==> config.mk <==
export PLATFORM = ihp-sg13g2
export DESIGN_NAME = read_data_capture
export DESIGN_NICKNAME = d
export VERILOG_FILES = /design/src/rtl/read_data_capture_pkg.sv /design/src/rtl/read_data_capture.sv
export SDC_FILE = /design/constraint.sdc
export NUM_CORES = 1
export LEC_CHECK = 0
export BUFFER_PORTS_ARGS = -buffer_cell sg13g2_buf_2
export CAP_MARGIN = 10
export CORE_ASPECT_RATIO = 1.5
export CORE_MARGIN = 35
export CORE_UTILIZATION = 40
export CTS_BUF_LIST = sg13g2_buf_8
export CTS_CLUSTER_SIZE = 7
export DETAILED_ROUTE_END_ITERATION = 6
export PLACE_DENSITY = 0.71
export SLEW_MARGIN = 5
export SYNTH_ARGS = -nofsm -noshare
export SYNTH_HDL_FRONTEND = slang
export SYNTH_SLANG_ARGS = --single-unit
==> constraint.sdc <==
create_clock -name clk0 -period 1 [get_ports clk0]
set_clock_uncertainty 0.15 [all_clocks]
set_input_delay 0.25 -clock clk0 [delete_from_list [all_inputs] [get_ports clk0]]
set_output_delay 0.25 -clock clk0 [all_outputs]
set_load 0.03 [all_outputs]
==> src/rtl/read_data_capture_pkg.sv <==
// Shared constants and types for the SDRAM read-data capture block:
// bus widths, burst-length encoding and the capture FSM states.
package read_data_capture_pkg;

  localparam int DSIZE   = 32;
  localparam int CL_SIZE = 2;

  localparam logic [1:0] BL_1 = 2'd0;
  localparam logic [1:0] BL_2 = 2'd1;
  localparam logic [1:0] BL_4 = 2'd2;
  localparam logic [1:0] BL_8 = 2'd3;

  typedef enum logic [1:0] {
    ST_IDLE    = 2'd0,
    ST_WAIT_CL = 2'd1,
    ST_BURST   = 2'd2
  } state_t;

  // Beat-counter preload: number of beats in the burst minus one.
  function automatic logic [3:0] beats_minus_one(input logic [1:0] bl);
    case (bl)
      BL_1:    return 4'd0;
      BL_2:    return 4'd1;
      BL_4:    return 4'd3;
      BL_8:    return 4'd7;
      default: return 4'd0;
    endcase
  endfunction

endpackage

==> src/rtl/read_data_capture.sv <==
// Captures SDRAM read bursts: waits out the CAS latency after a reada command,
// then registers one data beat per cycle and flags the last beat of the burst.
module read_data_capture
  import read_data_capture_pkg::*;
#(
  parameter int dsize   = DSIZE,
  parameter int cl_size = CL_SIZE
) (
  input  logic               clk0,
  input  logic               reset_n,
  input  logic               read_cmd,
  input  logic [cl_size-1:0] cas_lat,
  input  logic [1:0]         burst_len,
  input  logic [dsize-1:0]   sdram_dq,
  output logic [dsize-1:0]   rd_data,
  output logic               rd_valid,
  output logic               rd_last,
  output logic               busy,
  output logic               rd_err
);

  localparam logic [cl_size-1:0] LAT_ONE = cl_size'(1);

  state_t             r_state;
  state_t             w_state_next;
  logic [cl_size-1:0] r_lat_cnt;
  logic [3:0]         r_beat_cnt;
  logic               w_accept;
  logic               w_reject;
  logic               w_capture;
  logic               w_last;

  // NOTE: sequential state uses non-blocking assignments so every flop samples
  // the pre-edge values regardless of block ordering.
  always_ff @(posedge clk0 or negedge reset_n) begin
    if (!reset_n) r_state <= ST_IDLE;
    else          r_state <= w_state_next;
  end

  // NOTE: every signal gets a default before the case so no latch is inferred.
  always_comb begin
    w_state_next = r_state;
    w_accept     = 1'b0;
    w_reject     = 1'b0;
    w_capture    = 1'b0;
    w_last       = 1'b0;
    unique case (r_state)
      ST_IDLE: begin
        if (read_cmd) begin
          if (cas_lat != '0) begin
            w_accept     = 1'b1;
            w_state_next = ST_WAIT_CL;
          end else begin
            w_reject = 1'b1;
          end
        end
      end
      ST_WAIT_CL: begin
        w_reject = read_cmd;
        // The first beat is sampled on the edge where the latency count expires;
        // a single-beat burst finishes right there without visiting BURST.
        if (r_lat_cnt == LAT_ONE) begin
          w_capture    = 1'b1;
          w_last       = (r_beat_cnt == 4'd0);
          w_state_next = w_last ? ST_IDLE : ST_BURST;
        end
      end
      ST_BURST: begin
        w_reject  = read_cmd;
        w_capture = 1'b1;
        w_last    = (r_beat_cnt == 4'd0);
        if (w_last) w_state_next = ST_IDLE;
      end
      default: w_state_next = ST_IDLE;
    endcase
  end

  always_ff @(posedge clk0 or negedge reset_n) begin
    if (!reset_n) begin
      r_lat_cnt  <= '0;
      r_beat_cnt <= 4'd0;
      rd_data    <= '0;
      rd_valid   <= 1'b0;
      rd_last    <= 1'b0;
      rd_err     <= 1'b0;
    end else begin
      rd_valid <= w_capture;
      rd_last  <= w_last;
      rd_err   <= w_reject;
      if (w_capture) rd_data <= sdram_dq;
      if (w_accept) begin
        r_lat_cnt  <= cas_lat;
        r_beat_cnt <= beats_minus_one(burst_len);
      end else begin
        if (r_state == ST_WAIT_CL && r_lat_cnt != '0) r_lat_cnt <= r_lat_cnt - LAT_ONE;
        if (w_capture && r_beat_cnt != 4'd0)           r_beat_cnt <= r_beat_cnt - 4'd1;
      end
    end
  end

  // Busy is a pure decode of the state register, so it drops in the same cycle
  // the last beat is presented and a new command can be taken then.
  assign busy = (r_state != ST_IDLE);

endmodule

* After elaboration in Yosys (flattened, before gate mapping)
Index checks and enable logic that the tools add are counted.
Storage, ports and cells: bits in registers 43, input bits 39, output and inout bits 36
Cells by class: add/subtract/negate cells 2, eq/ne operators 10, muxes and demuxes 21, reduce and logical (&&, ||, !) cells 13
Operator list (count):
- $pmux W4 S4 | 1
- $mux W2 | 7
- $reduce_bool A2 Y1 | 5
- $mux W4 | 2
- $ne A2 B2 Y1 const B | 4
- $mux W1 | 7
- $eq A2 B1 Y1 const B | 3
- $eq A2 B2 Y1 const B | 3
- $pmux W1 S2 | 3
- $pmux W2 S3 | 1
- $logic_not A2 Y1 | 2
- $logic_not A4 Y1 | 1
- $reduce_and A4 Y1 | 1
- $reduce_bool A4 Y1 | 1
- $sub A4 B1 Y4 const B | 1
- $logic_and A1 B1 Y1 | 2
- $reduce_or A2 Y1 | 1
- $sub A2 B1 Y2 const B | 1

* Logic depth before layout (Yosys ltp)
Gate-level depths: netlist (run 1).
depth in word-level cells 6, depth in mapped cells 6, mapped depth without buffers 5

* Least setup slack after synthesis (run 1)
OpenSTA, ideal clock, no wires.
path kind register to register, start point register r_lat_cnt[0], end point register r_beat_cnt[0], library setup time 0.122 ns, arrival time 0.794 ns, data required time 0.728 ns, setup slack -0.066 ns, cell stages (with the launch flop) 6, path buffers 0, cell sequence dfrbpq_1 nor2b_1 a21oi_2 inv_8 mux2_1 mux2_1
Between the ends: longest elaborated chain between the ends 5
RTL lines:
- start: declaration | RTL line read_data_capture.sv:26 | logic [cl_size-1:0] r_lat_cnt;
- start signal: assignment | RTL line read_data_capture.sv:92 | r_lat_cnt <= cas_lat;
- start signal: assignment | RTL line read_data_capture.sv:95 | if (r_state == ST_WAIT_CL && r_lat_cnt != '0) r_lat_cnt <= r_lat_cnt - LAT_ONE;
- $eq A2 B1 Y1 | RTL line read_data_capture.sv:62 | if (r_lat_cnt == LAT_ONE) begin
- $mux W1 | RTL line read_data_capture.sv:62
- $pmux W1 S2 | RTL line read_data_capture.sv:47 | unique case (r_state)
- $logic_and A1 B1 Y1 | RTL line read_data_capture.sv:96 | if (w_capture && r_beat_cnt != 4'd0) r_beat_cnt <= r_beat_cnt - 4'd1;
- $reduce_bool A2 Y1 (no line)
- end signal: assignment | RTL line read_data_capture.sv:93 | r_beat_cnt <= beats_minus_one(burst_len);
- end signal: assignment | RTL line read_data_capture.sv:96
- end: declaration | RTL line read_data_capture.sv:27 | logic [3:0] r_beat_cnt;
No other way between the ends. A chain may end at the register's enable or synchronous reset.

* Worst setup path after layout (run 1)
start point register r_state[0], end point output busy
Between the ends: longest elaborated chain between the ends 1
RTL lines:
- start: declaration | RTL line read_data_capture.sv:24 | state_t r_state;
- start signal: assignment | RTL line read_data_capture.sv:37 | else r_state <= w_state_next;
- $reduce_bool A2 Y1 | RTL line read_data_capture.sv:103 | assign busy = (r_state != ST_IDLE);
- end: declaration | RTL line read_data_capture.sv:18 | output logic busy,
No other way between the ends.

==> flow_summary_export.csv, run 1 <==
group,metric,value,unit
sta,min_period_over_period,1.066,
final_layout,final-instance-count-excl-fill,245,
clocking,clkLatencyLatePin,170,ps
clocking,clk_transition_reported_paths,30,ps
yosys,synth.largest_area_cell,"sg13g2_dfrbpq_1",
sta,finalHoldViolCount,0,
global_routing,grt_max_degree,9,
route,routed_via_density,5.253,
route,post_drt_wl_per_cell,31.48,um
clocking,numCtsBuffers,9,
critical_path,worstSetupPathType,"register to output pin",
floorplanning,die_width,143.1,um
critical_path,worst_setup_path_end_kind,"output pin",
yosys,synth_area,3208,um2
final_layout,area.growth.synth_to_final,44.51,%
final_layout,antenna_cells,0,
floorplanning,design.die.area,25720,um2
power,worst_ir_drop_vdd,6293,uV
floorplanning,row_count,28,
power,power.internal,5.694,mW
floorplanning,io_pins,75,
power,share_comb_of_total_power,0.385,
power,pwr_density_cell,1696,nW/um2
global_routing,congestion_overflow_gr,0,
global_routing,gr-usage-all-layers,0.04096,
clocking,tritoncts,"done",
power,p_clk_frac,0.143,
yosys,synth-warning-count,1,
yosys,synthesis.nets,163,
critical_path,setup.reg_to_reg.worst_slack,-60,ps
power,power.net_switching,2.168,mW
sta,tightest_slew,173.1,ps
floorplanning,tap-cell-count,0,
critical_path,worstPathArrival,670,ps
final_layout,final_layout_size_suffix_gt1_frac,0.4735,
critical_path,crit_fanout,4,
status,violations,"negative setup slack",
placed_design,port_buffers,74,
floorplanning,core_area,7722,um2
yosys,count_of_mapped_cells_out_of_synthesis,124,
final_layout,final_nets,279,
placed_design,place.gp.congestion,0.5603,
clocking,clockBufferDepth,2,
power,report.power.total,7.862,mW
sta,max_freq,937.8,MHz
yosys,synth_seq_area_share,0.6567,
floorplanning,initial_util,0.4154,
route,postRouteAntennaNets,0,
sta,number_of_slew_limit_violations_in_the_final_report,0,
yosys,ys_ff_latch,43,
yosys,netlist.area_leader.share,0.6567,
worst_hold_path,hold_path_class,"input port to register",
route,num_vias,1287,
sta,number_of_max_fanout_violations_in_the_final_report,0,
route,initialDrtViolationCount,37,
sta,setup_viol_count_final,38,
global_routing,grt_antenna_before_repair,0,
power,power_leakage,234.5,nW
route,totalWireLength,7712,um
yosys,avgSynthCellArea,25.87,um2
status,status,"complete, but fails checks",
placed_design,placed_cell_area,4117,um2
placed_design,post-place-ws,-73.99,ps
sta,finalWorstSetupSlack,-66.28,ps
placed_design,dpl.cell_count,223,
clocking,htree_num_levels,3,
final_layout,final_cell_mix,"sg13g2_buf_2 (77), sg13g2_dfrbpq_1 (40), sg13g2_mux2_1 (30), sg13g2_buf_8 (20), sg13g2_buf_1 (17)",
final_layout,most_common_cell_after_layout_fill_and_taps_aside,"sg13g2_buf_2",
critical_path,critical_path_required_time,600,ps
yosys,post_synth_num_cell_types,23,
placed_design,post-dp-hpwl,6357,um
route,detail_route.first_pass.iterations,3,
power,power.switching_fraction,0.2757,
route,post-route-drc-count,0,
sta,setup_repair_after_global_routing_missed_its_margin,"true",
sta,final_critical_delay_including_setup_and_external_delays,1066,ps
sta,worst_slew_margin_rel,0.9310,
final_layout,finish.instance_area,4636,um2
clocking,cts-root-buf,"sg13g2_buf_8",
global_routing,grt_first_pass_wirelength,10700,um
yosys,synth.area.top_cells,"sg13g2_dfrbpq_1 (66%), sg13g2_mux2_1 (17%), sg13g2_mux2_2 (2.5%), sg13g2_buf_8 (2.2%), sg13g2_o21ai_1 (1.7%)",
power,power.sequential.fraction,0.472,
global_routing,first_global_vias,1383,
floorplanning,chipHeight,179.7,um
critical_path,worstSetupStartpointType,"register",
run,maxCapViolCount,0,
clocking,cts_sinks,43,
## state kept, by name, indices dropped and copies added (netlist names)
name	flops
rd_last	1
rd_valid	1
r_lat_cnt	2
r_beat_cnt	4
rd_err	1
r_state	2
rd_data	32
## synth_stat cells (all sizes together)
cell,number
a21oi,4
or2,3
nor3,4
buf,3
nor2,7
o21ai,6
inv,4
and2,1
nor2b,3
a22oi,3
or3,1
nand2b,2
dfrbpq,43
mux2,34
nor4,1
nand3,1
nand2,4
## kinds of logic (layout without fill, tap and decap cells)
kind of cell	Yosys count	count (layout)	synth area share
AOI/OAI and AO/OA	13	13	0.04012
buffers and inverters	7	128	0.03281
DFF	43	43	0.6567
muxes	34	34	0.1946
and+or+nand+nor	27	27	0.07579
## layer usage
layer   track usage  wire length [um]  vias up
Metal5            0                 0        -
Metal1            -                 -      708
Metal2       0.1097              4559      573
Metal3      0.05959              3146        6
Metal4            0                 7        0
## power by group through the flow
stage               Combinational, mW  Sequential (mW)  Clock (mW)
floorplan                        1.08             4.33           0
global placement                 2.66             3.71           0
detailed placement               2.68             3.73           0
CTS                              3.06             3.72        1.15
global route                     3.23             3.77        1.21
finish                           3.02             3.71        1.12
## area by class of cell
cell class,count,area (um2)
Sequential cell,43,2112
Clock inverter,7,38.10
Clock buffer,9,212.3
Fill cell,387,3086
Timing Repair Buffer,108,1217
Inverter,4,34.47
Multi-Input combinational cell,74,1022
## per-stage QoR
stage / util / setup TNS [ps] / hold WS (ps)
2_1_floorplan: - / -282.9 / 104.4
3_3_place_gp: 0.5331 / -822.1 / 119.8
3_5_place_dp: 0.5331 / -1138 / 130.1
4_1_cts: 0.5961 / -1103 / 105.5
5_1_grt: 0.6003 / -2888 / 101.8
6_report: 0.6003 / -1137 / 116.0
## worst max-delay path: stages, from the launching register on
cell and delay, ps:
sg13g2_dfrbpq_2 200, sg13g2_buf_8 80, sg13g2_or2_2 140, sg13g2_buf_8 90
## worst paths after layout
path,from,to,cells after the start
worst max-delay path,r_state[0]$_DFFE_PN0P_,busy,3
worst min-delay path,sdram_dq[8],rd_data[8]$_DFFE_PN0P_,2
worst max register to register,r_state[0]$_DFFE_PN0P_,r_beat_cnt[0]$_DFFE_PN0P_,5
worst min register to register,r_beat_cnt[3]$_DFFE_PN0P_,rd_last$_DFF_PN0_,1
max in group asynchronous,reset_n,r_state[0]$_DFFE_PN0P_,2
min in group asynchronous,reset_n,rd_data[10]$_DFFE_PN0P_,1
## repair_timing
item                                   in CTS  in global routing
gates resized for setup                    22                  3
setup endpoints to repair                  31                 42
pin swaps                                   2                  2
endpoints found under the hold margin       0                  0
setup buffers                               4                  2
hold buffers                                0                  0
Power figures use the tool's default switching activity.
==> run 2, diff against run 1 <==
Settings changed: CORE_ASPECT_RATIO 1.5 to 0.6.
==> flow_summary_export.csv, run 2 (synthesis results as in run 1) <==
group,metric,value,unit
status,status,"complete, but fails checks",
status,violations,"negative setup slack",
floorplanning,tap-cell-count,0,
critical_path,worstPathArrival,980,ps
final_layout,final_layout_size_suffix_gt1_frac,0.4917,
final_layout,largest_registers_in_the_final_layout,"rd_data x32, r_beat_cnt x4",
sta,setup_viol_count_final,39,
sta,totalNegativeSetupSlack,-1473,ps
global_routing,grt_antenna_before_repair,0,
clocking,clk_transition_reported_paths,30,ps
route,post-route-drc-count,0,
power,worst_ir_drop_vdd,29670,uV
final_layout,largest_register_ff_count,32,
global_routing,grt_max_degree,9,
route,initialDrtViolationCount,96,
global_routing,grt_first_pass_wirelength,11600,um
power,pwr_density_cell,1710,nW/um2
floorplanning,die_width,185.6,um
clocking,clockBufferDepth,2,
final_layout,footprint_of_the_multi_input_gates,1027,um2
global_routing,first_global_vias,1499,
route,post_drt_wl_per_cell,34.36,um
critical_path,critical_path_required_time,900,ps
final_layout,most_common_cell_after_layout_fill_and_taps_aside,"sg13g2_buf_2",
sta,tightest_slew,210.5,ps
clocking,numCtsBuffers,9,
route,routed_via_density,5.667,
floorplanning,chipHeight,139.4,um
sta,finalHoldWorstSlack,103.8,ps
sta,number_of_slew_limit_violations_in_the_final_report,0,
floorplanning,core_area,7403,um2
floorplanning,initial_util,0.4333,
clocking,tritoncts,"done",
floorplanning,row_count,17,
route,totalWireLength,8247,um
clocking,ctsHoldBuffers,0,
final_layout,filler_cell_count,338,
sta,finalWorstSetupSlack,-78.11,ps
critical_path,crit_fanout,7,
critical_path,worstSetupPathType,"register to register",
sta,finalHoldViolCount,0,
final_layout,final_core_utilization,0.6299,
clocking,cts_sinks,43,
sta,min_period_over_period,1.078,
clocking,clkLatencyLatePin,170,ps
final_layout,final_nets,274,
placed_design,port_buffers,74,
placed_design,place.gp.congestion,0.5921,
critical_path,worstSetupStartpointType,"register",
sta,max_freq,927.5,MHz
sta,number_of_max_fanout_violations_in_the_final_report,0,
route,postRouteAntennaNets,0,
clocking,cts-root-buf,"sg13g2_buf_8",
final_layout,final_cell_mix,"sg13g2_buf_2 (78), sg13g2_dfrbpq_1 (40), sg13g2_mux2_1 (30), sg13g2_buf_8 (16), sg13g2_buf_1 (11)",
sta,worst_slew_margin_rel,0.9161,
final_layout,largest-register,"rd_data",
critical_path,worst_setup_path_end_kind,"register",
floorplanning,design.die.area,25870,um2
floorplanning,io_pins,75,
run,maxCapViolCount,0,
sta,final_critical_delay_including_setup_and_external_delays,1078,ps
power,power_leakage,218.3,nW
placed_design,post-dp-hpwl,6719,um
route,detail_route.first_pass.iterations,4,
sta,setup_repair_after_global_routing_missed_its_margin,"true",
worst_hold_path,hold_path_class,"input port to register",
final_layout,antenna_cells,0,
route,num_vias,1360,
final_layout,area.growth.synth_to_final,45.36,%
final_layout,area.sequential,2112,um2
global_routing,gr-usage-all-layers,0.04253,
global_routing,congestion_overflow_gr,0,
clocking,htree_num_levels,3,
run 2: changes by cell type in the layout (fill, tap and decap cells not counted), sizes merged:
| cell | previous run | this run |
|---|---|---|
| buf | 117 | 112 |
run 2: timing repair:
item | 4_1_cts | 5_1_grt
setup buffers | 5 | 0
endpoints found under the setup margin | 32 | 42
pin swaps | 7 | 3
resized for setup | 21 | 5
run 2: worst paths after layout:
path / from / endpoint / slack, ps / depth (start not counted)
setup / recovery: r_state[0]$_DFFE_PN0P_ / rd_data[26]$_DFFE_PN0P_ / -80 / 6
hold / removal: read_cmd / rd_err$_DFF_PN0_ / 100 / 2
setup reg to reg: r_state[0]$_DFFE_PN0P_ / rd_data[26]$_DFFE_PN0P_ / -80 / 6
hold reg to reg: r_beat_cnt[3]$_DFFE_PN0P_ / rd_last$_DFF_PN0_ / 150 / 1
max in group asynchronous: reset_n / rd_data[2]$_DFFE_PN0P_ / 280 / 3
min in group asynchronous: reset_n / rd_data[16]$_DFFE_PN0P_ / 230 / 2
run 2: power breakdown:
part           switching [mW]  internal [mW]
Combinational            1.49           1.63
Clock                   0.447          0.682
Sequential              0.278           3.45
Total                    2.22           5.76
run 2: layer usage:
metal	wire length, um	part of all wire	vias up	track usage
Metal3	4263	0.52	29	0.07958
Metal1	-	-	699	-
Metal5	0	0	-	0
Metal4	204	0.025	0	0
Metal2	3779	0.46	632	0.09137
run 2: area by class of cell:
type / count / share of cell area
flip-flops and latches: 43 / 0.4529
repair buffers: 103 / 0.2658
multi-input cells: 74 / 0.2202
clock buffers: 9 / 0.04553
clock inverters: 7 / 0.008171
inverters: 4 / 0.007393
run 2: through the flow:
step                power, mW  setup slack, ps  cells  area [um2]
finish                  7.973           -78.11    240        4663
global route            8.315           -119.6    240        4663
CTS                     8.031           -89.91    240        4643
detailed placement      6.504           -105.6    219        4119
global placement        6.410           -35.19    219        4119
floorplan               5.408           -31.85    124        3217
run 2: critical path, stage by stage, from the launching register on:
cell and delay, ps:
sg13g2_dfrbpq_2 200, sg13g2_nor2b_2 120, sg13g2_a21oi_2 110, sg13g2_inv_8 70, sg13g2_buf_16 90, sg13g2_buf_16 60
sg13g2_mux2_1 150
